===== src/rtl/effect_pkg.sv =====
// Shared constants for the effect control stage and the 7-segment effect engines.
package effect_pkg;

  localparam int unsigned CHAR_W = 7;

  localparam logic [2:0] EN_EFFECT1 = 3'b001;
  localparam logic [2:0] EN_EFFECT2 = 3'b010;
  localparam logic [2:0] EN_EFFECT3 = 3'b100;

  localparam logic [1:0] FREQ_05HZ = 2'b00;
  localparam logic [1:0] FREQ_1HZ  = 2'b01;
  localparam logic [1:0] FREQ_2HZ  = 2'b10;
  localparam logic [1:0] FREQ_4HZ  = 2'b11;

  localparam logic [CHAR_W-1:0] BLANK_CHAR_DEF = 7'h20;

  localparam int unsigned DEBOUNCE_CYCLES_DEF = 250_000;
  localparam int unsigned AUTO_PERIOD_DEF     = 250_000_000;

  // Step periods in 25 MHz clk cycles for each speed code.
  localparam int unsigned PERIOD_05HZ = 50_000_000;
  localparam int unsigned PERIOD_1HZ  = 25_000_000;
  localparam int unsigned PERIOD_2HZ  = 12_500_000;
  localparam int unsigned PERIOD_4HZ  = 6_250_000;

  function automatic logic [2:0] rotate_en(input logic [2:0] en);
    return {en[1:0], en[2]};
  endfunction

endpackage


===== src/rtl/btn_debounce.sv =====
// Two-flop synchroniser, stability counter and single-cycle press pulse for one active-low button.
module btn_debounce #(
  parameter int unsigned DEBOUNCE_CYCLES = 250_000
) (
  input  logic clk,
  input  logic rst_n,
  input  logic btn_n,
  output logic pressed
);

  localparam int unsigned CNT_W = $clog2(DEBOUNCE_CYCLES + 1);
  localparam logic [CNT_W-1:0] CNT_LAST = CNT_W'(DEBOUNCE_CYCLES - 1);

  logic             sync1;
  logic             sync2;
  logic             level;
  logic [CNT_W-1:0] cnt;
  logic             accept;

  assign accept = (sync2 != level) && (cnt == CNT_LAST);

  always_ff @(posedge clk or negedge rst_n) begin
    if (!rst_n) begin
      sync1   <= 1'b1;
      sync2   <= 1'b1;
      level   <= 1'b1;
      cnt     <= '0;
      pressed <= 1'b0;
    end else begin
      sync1   <= btn_n;
      sync2   <= sync1;
      // Only an accepted release-to-press transition produces an event.
      pressed <= accept && !sync2;
      if (sync2 == level) begin
        cnt <= '0;
      end else if (accept) begin
        level <= sync2;
        cnt   <= '0;
      end else begin
        cnt <= cnt + 1'b1;
      end
    end
  end

endmodule


===== src/rtl/effect_ctrl.sv =====
// Effect select, speed code and message register feeding the effect engines.
// Optional idle auto-advance of the effect select: EFFECT_AUTO_CYCLE_EN.
module effect_ctrl
  import effect_pkg::*;
#(
  parameter int unsigned        DEBOUNCE_CYCLES = DEBOUNCE_CYCLES_DEF,
  parameter logic [CHAR_W-1:0]  BLANK_CHAR      = BLANK_CHAR_DEF
`ifdef EFFECT_AUTO_CYCLE_EN
  ,
  parameter int unsigned        AUTO_PERIOD     = AUTO_PERIOD_DEF
`endif
) (
  input  logic              clk,
  input  logic              rst_n,
  input  logic              btn_mode,
  input  logic              btn_speed,
  input  logic              char_wr,
  input  logic [CHAR_W-1:0] char_in,
  output logic [2:0]        enable,
  output logic [1:0]        frequency,
  output logic [CHAR_W-1:0] char0,
  output logic [CHAR_W-1:0] char1,
  output logic [CHAR_W-1:0] char2,
  output logic [CHAR_W-1:0] char3,
  output logic [CHAR_W-1:0] char4,
  output logic [CHAR_W-1:0] char5,
  output logic [CHAR_W-1:0] char6
);

  logic mode_ev;
  logic speed_ev;
  logic rotate;
  logic [CHAR_W-1:0] msg [7];

  btn_debounce #(.DEBOUNCE_CYCLES(DEBOUNCE_CYCLES)) u_mode (
    .clk     (clk),
    .rst_n   (rst_n),
    .btn_n   (btn_mode),
    .pressed (mode_ev)
  );

  btn_debounce #(.DEBOUNCE_CYCLES(DEBOUNCE_CYCLES)) u_speed (
    .clk     (clk),
    .rst_n   (rst_n),
    .btn_n   (btn_speed),
    .pressed (speed_ev)
  );

`ifdef EFFECT_AUTO_CYCLE_EN
  localparam logic [27:0] AUTO_LAST = 28'(AUTO_PERIOD - 1);

  logic [27:0] idle_timer;
  logic        auto_hit;

  assign auto_hit = (idle_timer == AUTO_LAST);
  // OR-ing the two causes keeps a coinciding press and expiry to a single rotation.
  assign rotate   = mode_ev || auto_hit;

  always_ff @(posedge clk or negedge rst_n) begin
    if (!rst_n) begin
      idle_timer <= '0;
    end else if (mode_ev || speed_ev || auto_hit) begin
      idle_timer <= '0;
    end else begin
      idle_timer <= idle_timer + 28'd1;
    end
  end
`else
  assign rotate = mode_ev;
`endif

  always_ff @(posedge clk or negedge rst_n) begin
    if (!rst_n) begin
      enable    <= EN_EFFECT1;
      frequency <= FREQ_1HZ;
    end else begin
      if (rotate) begin
        enable <= rotate_en(enable);
      end
      if (speed_ev) begin
        frequency <= frequency + 2'd1;
      end
    end
  end

  // char_wr is a one-cycle strobe with no back-pressure; each asserted cycle shifts in one character.
  always_ff @(posedge clk or negedge rst_n) begin
    if (!rst_n) begin
      for (int k = 0; k < 7; k++) begin
        msg[k] <= BLANK_CHAR;
      end
    end else if (char_wr) begin
      for (int k = 0; k < 6; k++) begin
        msg[k] <= msg[k+1];
      end
      msg[6] <= char_in;
    end
  end

  assign char0 = msg[0];
  assign char1 = msg[1];
  assign char2 = msg[2];
  assign char3 = msg[3];
  assign char4 = msg[4];
  assign char5 = msg[5];
  assign char6 = msg[6];

endmodule


===== config.mk =====
export PLATFORM = ihp-sg13g2
export DESIGN_NAME = effect_ctrl
export DESIGN_NICKNAME = d
export VERILOG_FILES = /design/src/rtl/effect_pkg.sv /design/src/rtl/btn_debounce.sv /design/src/rtl/effect_ctrl.sv
export SDC_FILE = /design/constraint.sdc
export NUM_CORES = 1
export LEC_CHECK = 0
export BUFFER_PORTS_ARGS = -buffer_cell sg13g2_buf_2
export CAP_MARGIN = 20
export CORE_MARGIN = 20
export CORE_UTILIZATION = 27
export DETAILED_ROUTE_END_ITERATION = 12
export PLACE_DENSITY_LB_ADDON = 0.1
export SYNTH_ARGS = -nofsm -noshare
export SYNTH_HDL_FRONTEND = slang
export SYNTH_SLANG_ARGS = --single-unit

===== constraint.sdc =====
create_clock -name clk -period 1.4 [get_ports clk]
set_input_delay 0.14 -clock clk [delete_from_list [all_inputs] [get_ports clk]]
set_output_delay 0.14 -clock clk [all_outputs]
set_load 0.005 [all_outputs]

===== ihp-sg13g2_excerpts/config.mk =====
# From ihp-sg13g2/config.mk (excerpt)
# A value set with ?= is a default, which the design's own settings replace.
export DONT_USE_CELLS += \
sg13g2_lgcp_1 \
sg13g2_sighold \
sg13g2_slgcp_1 \
sg13g2_dfrbp_2
export IO_PLACER_V ?= Metal2
export IO_PLACER_H ?= Metal3
export CORE_MARGIN ?= 17.5
export PLACE_DENSITY ?= 0.65
export MIN_ROUTING_LAYER    ?= Metal2
export MAX_ROUTING_LAYER    ?= Metal5

===== ihp-sg13g2_excerpts/tech.lef =====
# From ihp-sg13g2/lef/sg13g2_tech.lef (excerpt)
LAYER Metal2
  TYPE ROUTING ;
  DIRECTION VERTICAL ;
  PITCH 0.48 ;
  WIDTH 0.20 ;
END Metal2
LAYER Metal3
  TYPE ROUTING ;
  DIRECTION HORIZONTAL ;
  PITCH 0.42 ;
  WIDTH 0.20 ;
END Metal3
LAYER Metal4
  TYPE ROUTING ;
  DIRECTION VERTICAL ;
  PITCH 0.48 ;
  WIDTH 0.20 ;
END Metal4
LAYER Metal5
  TYPE ROUTING ;
  DIRECTION HORIZONTAL ;
  PITCH 0.42 ;
  WIDTH 0.20 ;
END Metal5
# From ihp-sg13g2/lef/sg13g2_stdcell.lef (excerpt)
SITE CoreSite
  CLASS CORE ;
  SIZE 0.48 BY 3.78 ;
END CoreSite

===== ihp-sg13g2_excerpts/setRC.tcl =====
# From ihp-sg13g2/setRC.tcl (excerpt)
# kohm/um and pF/um, for estimates until the routed wires are extracted.
set_layer_rc -layer Metal2 -resistance 2.53519E-03 -capacitance 1.69121E-04
set_layer_rc -layer Metal3 -resistance 1.54329E-03 -capacitance 1.82832E-04
set_layer_rc -layer Metal4 -resistance 6.31424E-04 -capacitance 1.66454E-04
set_layer_rc -layer Metal5 -resistance 6.84051E-04 -capacitance 8.57431E-05
set_wire_rc -signal -resistance 2.07259E-03 -capacitance 1.73072E-04
set_wire_rc -clock -resistance 2.48603E-03 -capacitance 1.44812E-04

===== ihp-sg13g2_excerpts/cells.lib =====
/* Excerpt of the cell library that the flow read, with its values unchanged. Cells: for some kinds
   of gate, the type with the most instances after synthesis (run 1). It also covers part of the
   worst setup path after synthesis (run 1). Some of that path's arcs have their delay table, with
   only the index points near the path's slews and loads. Where several tables fit an arc's edges,
   the slowest sets its delay; tables that set no delay on this path are left out. Everything else
   is left out. */
/* ihp-sg13g2/lib/sg13g2_stdcell_typ_1p20V_25C.lib */
library (sg13g2_stdcell_typ_1p20V_25C) {
  delay_model : table_lookup;
  capacitive_load_unit (1,pf);
  leakage_power_unit : "1pW";
  time_unit : "1ns";
  voltage_unit : "1V";
  nom_temperature : 25;
  nom_voltage : 1.2;
  operating_conditions (sg13g2_stdcell_typ_1p20V_25C) {
    process : 1;
    temperature : 25;
    voltage : 1.2;
  }
  lu_table_template (TIMING_DELAY_7x7ds1) {
    variable_1 : input_net_transition;
    variable_2 : total_output_net_capacitance;
  }
  cell (sg13g2_buf_1) {
    area : 7.2576;
    pin (X) {
      direction : "output";
      function : "A";
      max_capacitance : 0.3;
      timing () {
        related_pin : "A";
        timing_sense : positive_unate;
        timing_type : combinational;
        cell_fall (TIMING_DELAY_7x7ds1) {
          index_1 ("0.0186, 0.0966, 0.174");
          index_2 ("0.0234, 0.039");
          values ( \
            "0.107891, 0.142774", \
            "0.142136, 0.177085", \
            "0.163464, 0.198522" \
          );
        }
      }
    }
    pin (A) {
      direction : "input";
      capacitance : 0.00226339;
    }
  }
  cell (sg13g2_dfrbpq_1) {
    area : 48.9888;
    cell_leakage_power : 510.516;
    pin (Q) {
      direction : "output";
      function : "IQ";
      max_capacitance : 0.3;
      timing () {
        related_pin : "CLK";
        timing_sense : non_unate;
        timing_type : rising_edge;
        cell_rise (TIMING_DELAY_7x7ds1) {
          index_1 ("0.0186, 0.0966");
          index_2 ("0.001, 0.0234, 0.039");
          values ( \
            "0.156312, 0.221556, 0.264872", \
            "0.193883, 0.259702, 0.303134" \
          );
        }
      }
    }
    pin (CLK) {
      direction : "input";
      capacitance : 0.00276968;
    }
    pin (D) {
      direction : "input";
      capacitance : 0.00141962;
    }
    pin (RESET_B) {
      direction : "input";
      capacitance : 0.00508666;
    }
    ff (IQ,IQN) {
      clear : "RESET_B'";
      clocked_on : "CLK";
      next_state : "D";
    }
  }
  cell (sg13g2_inv_1) {
    area : 5.4432;
    cell_leakage_power : 63.0032;
    pin (Y) {
      direction : "output";
      function : "!(A)";
      max_capacitance : 0.3;
    }
    pin (A) {
      direction : "input";
      capacitance : 0.00286745;
    }
  }
  cell (sg13g2_mux2_1) {
    area : 18.144;
    cell_leakage_power : 246.339;
    pin (X) {
      direction : "output";
      function : "(!S*A0)+(S*A1)";
      max_capacitance : 0.3;
      timing () {
        related_pin : "S";
        timing_sense : negative_unate;
        timing_type : combinational;
        when : "(A0 * !A1)";
        cell_fall (TIMING_DELAY_7x7ds1) {
          index_1 ("0.174, 0.3294");
          index_2 ("0.001, 0.0234");
          values ( \
            "0.193266, 0.259153", \
            "0.223782, 0.289763" \
          );
        }
      }
    }
    pin (A0) {
      direction : "input";
      capacitance : 0.00278055;
    }
    pin (A1) {
      direction : "input";
      capacitance : 0.00288461;
    }
    pin (S) {
      direction : "input";
      capacitance : 0.00505031;
    }
  }
  cell (sg13g2_nand4_1) {
    area : 10.8864;
    pin (Y) {
      direction : "output";
      function : "!(A*B*C*D)";
      max_capacitance : 0.3;
      timing () {
        related_pin : "B";
        timing_sense : negative_unate;
        timing_type : combinational;
        cell_fall (TIMING_DELAY_7x7ds1) {
          index_1 ("0.0186, 0.0966");
          index_2 ("0.001, 0.0234, 0.039");
          values ( \
            "0.0712232, 0.249198, 0.371532", \
            "0.0971045, 0.281225, 0.404159" \
          );
        }
      }
    }
    pin (A) {
      direction : "input";
      capacitance : 0.00287103;
    }
    pin (B) {
      direction : "input";
      capacitance : 0.00301034;
    }
    pin (C) {
      direction : "input";
      capacitance : 0.00302907;
    }
    pin (D) {
      direction : "input";
      capacitance : 0.00299934;
    }
  }
  cell (sg13g2_nor2_1) {
    area : 7.2576;
    cell_leakage_power : 82.9235;
    pin (Y) {
      direction : "output";
      function : "!(A+B)";
      max_capacitance : 0.3;
    }
    pin (A) {
      direction : "input";
      capacitance : 0.00304068;
    }
    pin (B) {
      direction : "input";
      capacitance : 0.00291906;
    }
  }
  cell (sg13g2_nor3_1) {
    area : 9.072;
    pin (Y) {
      direction : "output";
      function : "!(A+B+C)";
      max_capacitance : 0.3;
      timing () {
        related_pin : "B";
        timing_sense : negative_unate;
        timing_type : combinational;
        cell_rise (TIMING_DELAY_7x7ds1) {
          index_1 ("0.0186, 0.0966");
          index_2 ("0.001, 0.0234");
          values ( \
            "0.0713288, 0.270165", \
            "0.0964829, 0.298894" \
          );
        }
      }
    }
    pin (A) {
      direction : "input";
      capacitance : 0.00301098;
    }
    pin (B) {
      direction : "input";
      capacitance : 0.00302226;
    }
    pin (C) {
      direction : "input";
      capacitance : 0.00289876;
    }
  }
}

-- Use of the excerpt's cells after synthesis (run 1)
- instances and area (cell type ; count ; area of all instances (µm²)):
    dfrbpq_1 ; 98 ; 4800.9
    mux2_1 ; 47 ; 852.8
    nor2_1 ; 33 ; 239.5
    inv_1 ; 24 ; 130.6
    nor3_1 ; 12 ; 108.9
    nand4_1 ; 11 ; 119.8
    buf_1 ; 11 ; 79.8
    other types (19) ; 108 ; 1208.4
    all cells ; 344 ; 7540.6

-- Slew, load and delay along the worst setup path after synthesis (run 1)
OpenSTA, ideal clock, no wires.
- kind: register to register
- launch clock arrival: 0.0000 ns
- arcs (cell type ; pins ; transitions ; input transition (ns) ; fanout ; output load (pF) ; arc delay (ns) ; arrival at the output (ns)):
    dfrbpq_1 ; CLK to Q ; rise to rise ; 0.0000 ; 5 ; 0.0170 ; 0.1937 ; 0.1937
    nand4_1 ; B to Y ; rise to fall ; 0.0784 ; 1 ; 0.0022 ; 0.1011 ; 0.2949
    buf_1 ; A to X ; fall to fall ; 0.0739 ; 10 ; 0.0303 ; 0.1475 ; 0.4424
    nor4_1 ; A to Y ; fall to rise ; 0.1006 ; 2 ; 0.0102 ; 0.2520 ; 0.6944
    mux2_1 ; S to X ; rise to fall ; 0.2390 ; 1 ; 0.0030 ; 0.2120 ; 0.9064
    nor3_1 ; B to Y ; fall to rise ; 0.0356 ; 1 ; 0.0014 ; 0.0805 ; 0.9869
- arrival time: 0.9869 ns
- required time: 1.2713 ns
- setup slack: 0.2843 ns

==> results.toml, run 1 <==
[route]
vias = 2697
wl_per_cell_um = 27.3
drt_iter0_drc = 66
metal2_length_um = 7110
wl_metal4_um = 28
detailedRoute.firstPassIterationCount = 4
dr_wl_metal3_um = 5620
drc_errors = 0
postRouteAntennaNets = 0
via_per_inst = 5.78
wl_um = 12800

[timing]
min_period_ns = 1.20
clock_skew_ns = 0.00234
timing.final.crit_share = 0.855
maxSlewViolCount = 0
setup_viol = 0
rsz0062_at_grt = "no"
drv_fanout = 1
worst_slew_pin_slew_ns = 0.328
tns_ns = 0
hold_viol = 0
slew_headroom = 0.869
fmax_mhz = 835

[floorplan]
die_h_um = 207
initial_core_util = 0.279
tapCellCount = 0
coreArea_um2 = 27100
fp-row-count = 43
io_pins = 66
die-area_um2 = 42900
fp.dieW_um = 207

[clock_tree]
cts_root_buf = "buf_8"
htreeDepth = 4
numCtsBuffers = 17
postCtsSetupBuffers = 0
clkSinkCount = 98
tritoncts = "built"
worstSkewPairLatency_ns = 0.29
cts.clk_slew.worst_paths_ns = 0.03
cts_buffer_depth = 2

[yosys]
syn_inst = 344
ys_ff_latch = 98
syn_area_per_cell_um2 = 21.9
synthesis.area_um2 = 7540
yosys.cell_types.count = 26
yosysWarningCount = 1
yosysSeqAreaShare = 0.637
synth_fp_nets = 356

[setup_path]
cp_num_buf_inv = 0
critPathCaptureType = "register"
slowest_delay_ns = 0.29
required_ns = 1.57
cp_slowest_cell = "nor4_1"
cp-start-kind = "register"
critPathMaxFanout = 6
critPathArrivalTime_ns = 1.36
r2r_setup_slack_ns = 0.20
path_cells = "nand4_1 -> nor4_1 -> mux2_1 -> nor3_1"
critPathTopFamily = "simple AND/OR/NAND/NOR gates"
crit_type = "reg -> reg"

[place]
hpwl_um = 9570
placed_cells = 433
io_buffers = 65
gp_congestion = 0.496

[run_status]
outcome = "finished with violations"
violations = "max-fanout violations"

[finish]
finalNetCount = 467
diodes = 0
layout_common_cells = "98 x dfrbpq_1, 77 x buf_2, 47 x mux2_1"
final_common_cell = "dfrbpq_1"
area_growth_pct = 22.1
num-fill-cells = 1719
final_cells = 467
layout-drive-gt1-share = 0.208

[grt]
grt_pass1_wl_um = 19500
groute.usage.overall = 0.0412
antenna_found_initial = 0
grt_pass1_vias = 2928
grt_max_degree = 17
globalRouteOverflowTotal = 0

[power]
pwr_density_cell_nw_per_um2 = 814
leakagePower_nw = 1170
total_power_mw = 7.50
power.ir.vdd_worst_mv = 5.99

[run]
max-cap-violations = 0

[min_path]
hp-class = "in -> reg"
## sequential cells by signal (all words and copies together) (netlist names), 2 cells and up
signal / flops
char3: 7
u_mode.cnt: 18
frequency: 2
u_speed.cnt: 18
char4: 7
char2: 7
enable: 3
char0: 7
char5: 7
char6: 7
char1: 7
## power breakdown
| part | total, mW | switching [mW] | internal, mW |
|---|---|---|---|
| clock | 2.59 | 0.854 | 1.74 |
| sequential | 4.35 | 0.157 | 4.19 |
| combinational | 0.552 | 0.211 | 0.341 |
## cells in the mapped netlist
library cell / number / area (µm²)
mux2_1: 47 / 853
or4_1: 2 / 29.0
or3_1: 1 / 12.7
a21oi_1: 7 / 63.5
and3_1: 1 / 12.7
nand3_1: 13 / 118
buf_1: 11 / 79.8
nand2_1: 14 / 102
inv_1: 24 / 131
nor3_1: 12 / 109
nor2b_1: 3 / 27.2
nor2_1: 33 / 240
buf_2: 1 / 9.07
dfrbpq_1: 98 / 4800
or2_1: 1 / 9.07
xnor2_1: 21 / 305
nand2b_1: 3 / 27.2
nand4_1: 11 / 120
xor2_1: 11 / 160
nor4_2: 1 / 21.8
and4_1: 3 / 43.5
nor4_1: 8 / 87.1
or4_2: 1 / 16.3
a21o_1: 3 / 38.1
o21ai_1: 9 / 81.6
and2_1: 5 / 45.4
## per-layer routing
metal / track usage / share of wire
Metal4: 0 / 0.0022
Metal2: 0.0990 / 0.56
Metal5: 0 / 0
Metal3: 0.0691 / 0.44
## worst paths after layout
path,from,to,depth (start not counted)
worst max-delay path,u_mode.cnt[0],u_mode.cnt[17],4
worst min-delay path,char_in[6],char6[6],2
worst max register to register,u_mode.cnt[0],u_mode.cnt[17],4
worst min register to register,u_speed.sync1,u_speed.sync2,0
max in group asynchronous,rst_n,enable[0],4
min in group asynchronous,rst_n,char3[6],1
## worst reg2reg max path, stage by stage, from the launching register on
cell      delay (ns)
dfrbpq_1        0.23
nand4_1         0.24
nor4_1          0.29
mux2_1          0.22
nor3_1          0.09
## layout make-up
class                      count  area [µm²]  area share
inverter                      24         131      0.0142
multi-input combinational    210        2520       0.274
timing repair buffer         104         929       0.101
clock buffer                  17         749      0.0814
sequential                    98        4800       0.521
clock inverter                14        76.2     0.00828
## kinds of logic after synthesis
| kind of cell | count (synthesis) | synth area share |
|---|---|---|
| simple gates | 112 | 0.135 |
| flops | 98 | 0.637 |
| mux | 47 | 0.113 |
| buf+inv | 36 | 0.0291 |
| xor+xnor | 32 | 0.0616 |
| compound gates | 19 | 0.0243 |
## through the flow
stage | worst slack, ns | utilization | area, µm² | hold WS, ns
after floorplan | 0.284 | - | 7540 | 0.184
after global routing | 0.0845 | 0.340 | 9210 | 0.0130
after global placement | 0.178 | 0.307 | 8320 | 0.184
after detailed placement | 0.172 | 0.308 | 8330 | 0.184
final | 0.203 | 0.340 | 9210 | 0.0350
after CTS | 0.195 | 0.340 | 9210 | 0.0128
## repair_timing
action	4_1_cts	5_1_grt
hold buffers	3	0
resized for setup	0	0
hold endpoints to repair	3	0
(Power assumes the default switching activity.)
==> run 2, diff against run 1 <==
--- a/config.mk
+++ b/config.mk
@@ -5,6 +5,7 @@
 export SDC_FILE = /design/constraint.sdc
 export NUM_CORES = 1
 export LEC_CHECK = 0
+export ABC_AREA = 1
 export BUFFER_PORTS_ARGS = -buffer_cell sg13g2_buf_2
 export CAP_MARGIN = 20
 export CORE_MARGIN = 20
==> results.toml, run 2 <==
[run_status]
outcome = "finished with violations"
violations = "max-fanout violations"

[floorplan]
tapCellCount = 0
io_pins = 66
die_h_um = 204
fp.dieW_um = 204
initial_core_util = 0.280
die-area_um2 = 41800
coreArea_um2 = 26100
fp-row-count = 42

[route]
via_per_inst = 5.41
detailedRoute.firstPassIterationCount = 4
wl_um = 12800
dr_wl_metal3_um = 5820
drc_errors = 0
metal2_length_um = 6910
vias = 2988
drt_iter0_drc = 105
wl_metal4_um = 41
wl_per_cell_um = 23.1
postRouteAntennaNets = 0

[grt]
groute.usage.overall = 0.0427
antenna_found_initial = 0
globalRouteOverflowTotal = 0
grt_max_degree = 17
grt_pass1_wl_um = 20200
grt_pass1_vias = 3167

[place]
placed_cells = 504
place_area_um2 = 8160
io_buffers = 65
hpwl_um = 9560
gp_congestion = 0.521

[timing]
timing.final.crit_share = 0.987
maxSlewViolCount = 0
clock_skew_ns = 0.00552
slew_headroom = 0.907
hold_viol = 0
setup_viol = 0
rsz0062_at_grt = "yes"
min_period_ns = 1.38
drv_fanout = 1
fmax_mhz = 724
worst_slew_pin_slew_ns = 0.234

[power]
total_power_mw = 7.11
leakagePower_nw = 1100
power.ir.vdd_worst_mv = 11.2
pwr_density_cell_nw_per_um2 = 771

[yosys]
ys_ff_latch = 98
yosys_most_used_dff = "dfrbpq_1"
synth_top_area_frac = 0.658
synthesis.area_um2 = 7300
synth_fp_nets = 416
syn_inst = 404
synth_area_leader_cell = "dfrbpq_1"
yosys-top-cells-count = "98 x dfrbpq_1, 66 x inv_1, 64 x nor2_1"
yosysWarningCount = 1
yosys.cell_types.count = 21
synth_most_common_cell = "dfrbpq_1"
yosysSeqAreaShare = 0.658
syn_area_per_cell_um2 = 18.1
synthTopCellsByArea = "dfrbpq_1 66%, nor2_1 6.4%, inv_1 4.9%"

[finish]
final_cells = 552
layout_common_cells = "95 x dfrbpq_1, 79 x inv_1, 67 x buf_2"
stdcell_area_um2 = 9220
reg.largest.list = "u_mode.cnt (18), u_speed.cnt (18)"
layout-drive-gt1-share = 0.187
diodes = 0
finalNetCount = 552
final_common_cell = "dfrbpq_1"
area_growth_pct = 26.3
num-fill-cells = 1682

[setup_path]
crit_type = "reg -> reg"
r2r_cells = 9
critPathArrivalTime_ns = 1.56
r2r_start = "u_mode.cnt[2]"
reg2reg_to = "u_mode.cnt[16]"
critPathMaxFanout = 6
r2r_setup_slack_ns = 0.02
required_ns = 1.58
critPathCaptureType = "register"
cp-start-kind = "register"

[clock_tree]
worstSkewPairLatency_ns = 0.30
cts_root_buf = "buf_8"
tritoncts = "built"
cts_buffer_depth = 2
numCtsBuffers = 17
cts.clk_slew.worst_paths_ns = 0.03
clkSinkCount = 98
htreeDepth = 4

[min_path]
min_path_cells = 2
hp-class = "in -> reg"
worstHoldEndpoint = "char6[6]"
min_from = "char_in[6]"

[run]
max-cap-violations = 0
==> run 2: cell count changes in the layout (fill, tap and decap cells not counted), sizes merged, moves of 25 or more <==
cell   before  now
nor2       33   64
nand2      14   42
inv        38   80
nor3       12   37
mux2       47    9
==> run 2: logic make-up after synthesis <==
kind of cell	after synthesis	synth area share
mux	9	0.0224
buf+inv	78	0.0611
flops	98	0.658
compound gates	47	0.0589
simple gates	168	0.192
xor+xnor	4	0.00795
==> run 2: layer usage <==
metal / track usage / share of wire
Metal5: 0 / 0
Metal3: 0.0709 / 0.46
Metal2: 0.104 / 0.54
Metal4: 0 / 0.0032
==> run 2: final cells by class <==
class                   count  area, µm²  area share
flip-flops and latches     98       4810       0.521
multi-input cells         228       2080       0.226
repair buffers            129       1150       0.124
clock buffers              17        749      0.0813
inverters                  66        361      0.0392
clock inverters            14       76.2     0.00826
==> run 2: worst max-delay path, stage by stage (launching register included) <==
cell,delay (ns)
dfrbpq_1,0.18
nand3_1,0.12
nor2b_2,0.08
nand4_1,0.14
nor3_2,0.12
nand4_1,0.15
nor3_2,0.18
nand2_1,0.13
a21oi_2,0.08
and2_1,0.10
==> run 2: where the power goes <==
| group | switching, mW | internal [mW] |
|---|---|---|
| sequential | 0.0822 | 4.01 |
| combinational | 0.212 | 0.200 |
| clock | 0.863 | 1.74 |
==> run 2: repair_timing <==
item / CTS / global route
endpoints found under the setup margin: 1 / 8
hold buffers: 8 / 0
pin swaps: 3 / 5
hold endpoints to repair: 8 / 0
resized for setup: 0 / 9
setup buffers: 3 / 6
==> run 2: metrics by stage <==
step                setup TNS (ns)  utilization  setup WS (ns)  hold slack (ns)
finish                           0        0.354         0.0188           0.0358
global route                -0.543        0.354        -0.0965           0.0151
CTS                              0        0.351        0.00413           0.0164
detailed placement               0        0.313         0.0187            0.187
global placement                 0        0.313         0.0320            0.187
floorplan                        0            -         0.0205            0.184
==> run 2: how the worst max path moves through the flow <==
stage | from | endpoint | slack (ns)
after floorplan | u_mode.cnt[0] | u_mode.cnt[17] | 0.02
after global placement | u_mode.cnt[1] | u_mode.cnt[16] | 0.03
after detailed placement | u_mode.cnt[1] | u_mode.cnt[16] | 0.02
after CTS | u_mode.cnt[1] | u_mode.cnt[16] | 0.004
after global routing | u_speed.cnt[0] | u_speed.cnt[16] | -0.1
final | u_mode.cnt[2] | u_mode.cnt[16] | 0.02
==> run 3, diff against run 2 <==
--- a/config.mk
+++ b/config.mk
@@ -14,4 +14,5 @@
 export PLACE_DENSITY_LB_ADDON = 0.1
 export SYNTH_ARGS = -nofsm -noshare
 export SYNTH_HDL_FRONTEND = slang
+export SYNTH_HIERARCHICAL = 1
 export SYNTH_SLANG_ARGS = --single-unit
==> results.toml, run 3 <==
[clock_tree]
cts_buffer_depth = 2
clkSinkCount = 98
cts_root_buf = "buf_8"
tritoncts = "built"
numCtsBuffers = 17
worstSkewPairLatency_ns = 0.30
cts.clk_slew.worst_paths_ns = 0.03
htreeDepth = 4

[power]
switching_share = 0.161
pwr_density_cell_nw_per_um2 = 754
p_int_mw = 5.92
power.ir.vdd_worst_mv = 7.79
combPwrFrac = 0.056
switchingPower_mw = 1.14
p_seq_frac = 0.577
clkPwrFrac = 0.367
leakagePower_nw = 1150

[yosys]
ys_ff_latch = 98
yosysWarningCount = 5
syn_inst = 412
synth_top_area_frac = 0.641
synthesis.area_um2 = 7480
yosys_most_used_dff = "dfrbpq_1"
synth_area_leader_cell = "dfrbpq_1"
yosys.cell_types.count = 25
synthTopCellsByArea = "dfrbpq_1 64%, nor2_1 5.3%, inv_1 4.8%"
synth_most_common_cell = "dfrbpq_1"
yosysSeqAreaShare = 0.641
syn_area_per_cell_um2 = 18.2
synth_fp_nets = 424
yosys-top-cells-count = "98 x dfrbpq_1, 66 x inv_1, 55 x nor2_1"

[finish]
num-fill-cells = 1748
final_common_cell = "dfrbpq_1"
stdcell_area_um2 = 9360
layout_common_cells = "94 x dfrbpq_1, 78 x inv_1, 71 x buf_2"
finalNetCount = 576
reg.largest.list = "u_mode/cnt (18), u_speed/cnt (18)"
area_growth_pct = 25.0
diodes = 0
layout-drive-gt1-share = 0.198

[place]
io_buffers = 65
gp_congestion = 0.521
pre_cts_ws_ns = 0.0128
hpwl_um = 9980
place_area_um2 = 8280

[route]
wl_um = 13000
highest_layer = "Metal4"
detailedRoute.firstPassIterationCount = 4
wl_per_cell_um = 22.6
postRouteAntennaNets = 0
drt_iter0_drc = 80
drc_errors = 0
vias = 3095
wl_metal4_um = 73
dr_wl_metal3_um = 6420
metal2_length_um = 6500
via_per_inst = 5.37

[setup_path]
critPathTopFamily = "simple AND/OR/NAND/NOR gates"
cp_num_buf_inv = 0
cp-start-kind = "register"
crit_type = "reg -> reg"
cp_slowest_cell = "nor3_2"
required_ns = 1.58
critPathMaxFanout = 5
path_cells = "nand2_2 -> nor3_2 -> nand4_1 -> nor3_2 -> nand4_1 -> nor3_2 -> nand2_2 -> nor2b_2 -> nor2_2 -> nor2_2"
path_common_cell = "nor3_2"
critPathArrivalTime_ns = 1.61
critPathCaptureType = "register"
slowest_delay_ns = 0.20

[timing]
fmax_mhz = 697
setup_ws_ns = -0.0354
hold_viol = 0
drv_fanout = 1
maxSlewViolCount = 0
slew_headroom = 0.905
hold-worst-slack_ns = 0.0338
clock_skew_ns = 0.00171
setup_viol = 5
worst_slew_pin_slew_ns = 0.238
rsz0062_at_grt = "yes"
timing.final.crit_share = 1.03
min_period_ns = 1.44

[run_status]
violations = "max-fanout violations, negative setup slack"
outcome = "finished with violations"

[grt]
grt_max_degree = 17
grt_pass1_wl_um = 20400
globalRouteOverflowTotal = 0
antenna_found_initial = 0
grt_pass1_vias = 3271
groute.usage.overall = 0.0426

[floorplan]
die-area_um2 = 42600
initial_core_util = 0.277
tapCellCount = 0
fp.dieW_um = 206
die_h_um = 206
fp-row-count = 43
coreArea_um2 = 27000
io_pins = 66

[run]
max-cap-violations = 0

[min_path]
hp-class = "in -> reg"
[run 3: cell count changes after synthesis, moves of 3 or more]
cell | previous run | this run
mux2_1 | 9 | 0
nor2_1 | 64 | 55
nand2_1 | 40 | 48
buf_1 | 12 | 0
nand3_1 | 5 | 2
buf_4 | 0 | 5
nor2b_1 | 2 | 8
nor3_2 | 5 | 8
nor3_1 | 32 | 26
o21ai_1 | 24 | 33
a21oi_1 | 22 | 25
[run 3: what timing repair did]
action / in CTS / in global routing
setup buffers: 0 / 12
endpoints found under the hold margin: 8 / 0
resized for setup: 1 / 10
hold buffers: 8 / 0
setup endpoints to repair: 1 / 9
pin swaps: 0 / 15
[run 3: area by class of cell]
cell class / instances / area [µm²] / area share
Clock buffer: 17 / 749 / 0.0801
Clock inverter: 14 / 76.2 / 0.00814
Inverter: 66 / 363 / 0.0388
Multi-Input combinational cell: 237 / 2110 / 0.226
Sequential cell: 98 / 4810 / 0.514
Timing Repair Buffer: 144 / 1250 / 0.133
[run 3: metal layers]
| layer | global-route usage | vias up |
|---|---|---|
| Metal5 | 0 | - |
| Metal4 | 0 | 0 |
| Metal1 | - | 1715 |
| Metal2 | 0.0943 | 1364 |
| Metal3 | 0.0777 | 16 |
[run 3: worst reg2reg max path, stage by stage, from the launching register on]
cell and delay, ns:
dfrbpq_2 0.19, nand2_2 0.07, nor3_2 0.12, nand4_1 0.16
nor3_2 0.13, nand4_1 0.18, nor3_2 0.20, nand2_2 0.10
nor2b_2 0.08, nor2_2 0.05, nor2_2 0.05
[run 3: path summary, 6_finish.rpt]
check / from / to / slack (ns) / depth (start not counted)
setup / recovery: u_speed/cnt[1] / u_speed/cnt[16] / -0.04 / 10
hold / removal: char_in[0] / char6[0] / 0.03 / 3
setup reg to reg: u_speed/cnt[1] / u_speed/cnt[16] / -0.04 / 10
hold reg to reg: u_speed/sync1 / u_speed/sync2 / 0.19 / 0
max in group asynchronous: rst_n / u_mode/cnt[12] / 0.91 / 3
min in group asynchronous: rst_n / char6[3] / 0.17 / 2
[run 3: kinds of logic after synthesis]
kind of cell | Yosys count | share of synthesized area
AND/OR/NAND/NOR | 174 | 0.200
flip-flops | 98 | 0.641
buffers and inverters | 77 | 0.0785
AO/OA/AOI/OAI | 60 | 0.0737
XOR/XNOR | 3 | 0.00582
[run 3: through the flow]
step | util | power [mW] | instances | TNS, ns
finish | 0.347 | 7.06 | 576 | -0.0772
global route | 0.347 | 7.31 | 576 | -1.04
CTS | 0.342 | 7.14 | 564 | 0
detailed placement | 0.307 | 4.50 | 525 | 0
global placement | 0.307 | 4.49 | 525 | 0
floorplan | - | 4.24 | 412 | 0
[run 3: power by group through the flow]
stage	sequential, mW	combinational (mW)	clock, mW
2_1_floorplan	4.08	0.158	0
3_3_place_gp	4.10	0.391	0
3_5_place_dp	4.10	0.394	0
4_1_cts	4.07	0.408	2.66
5_1_grt	4.09	0.455	2.77
6_report	4.07	0.397	2.59
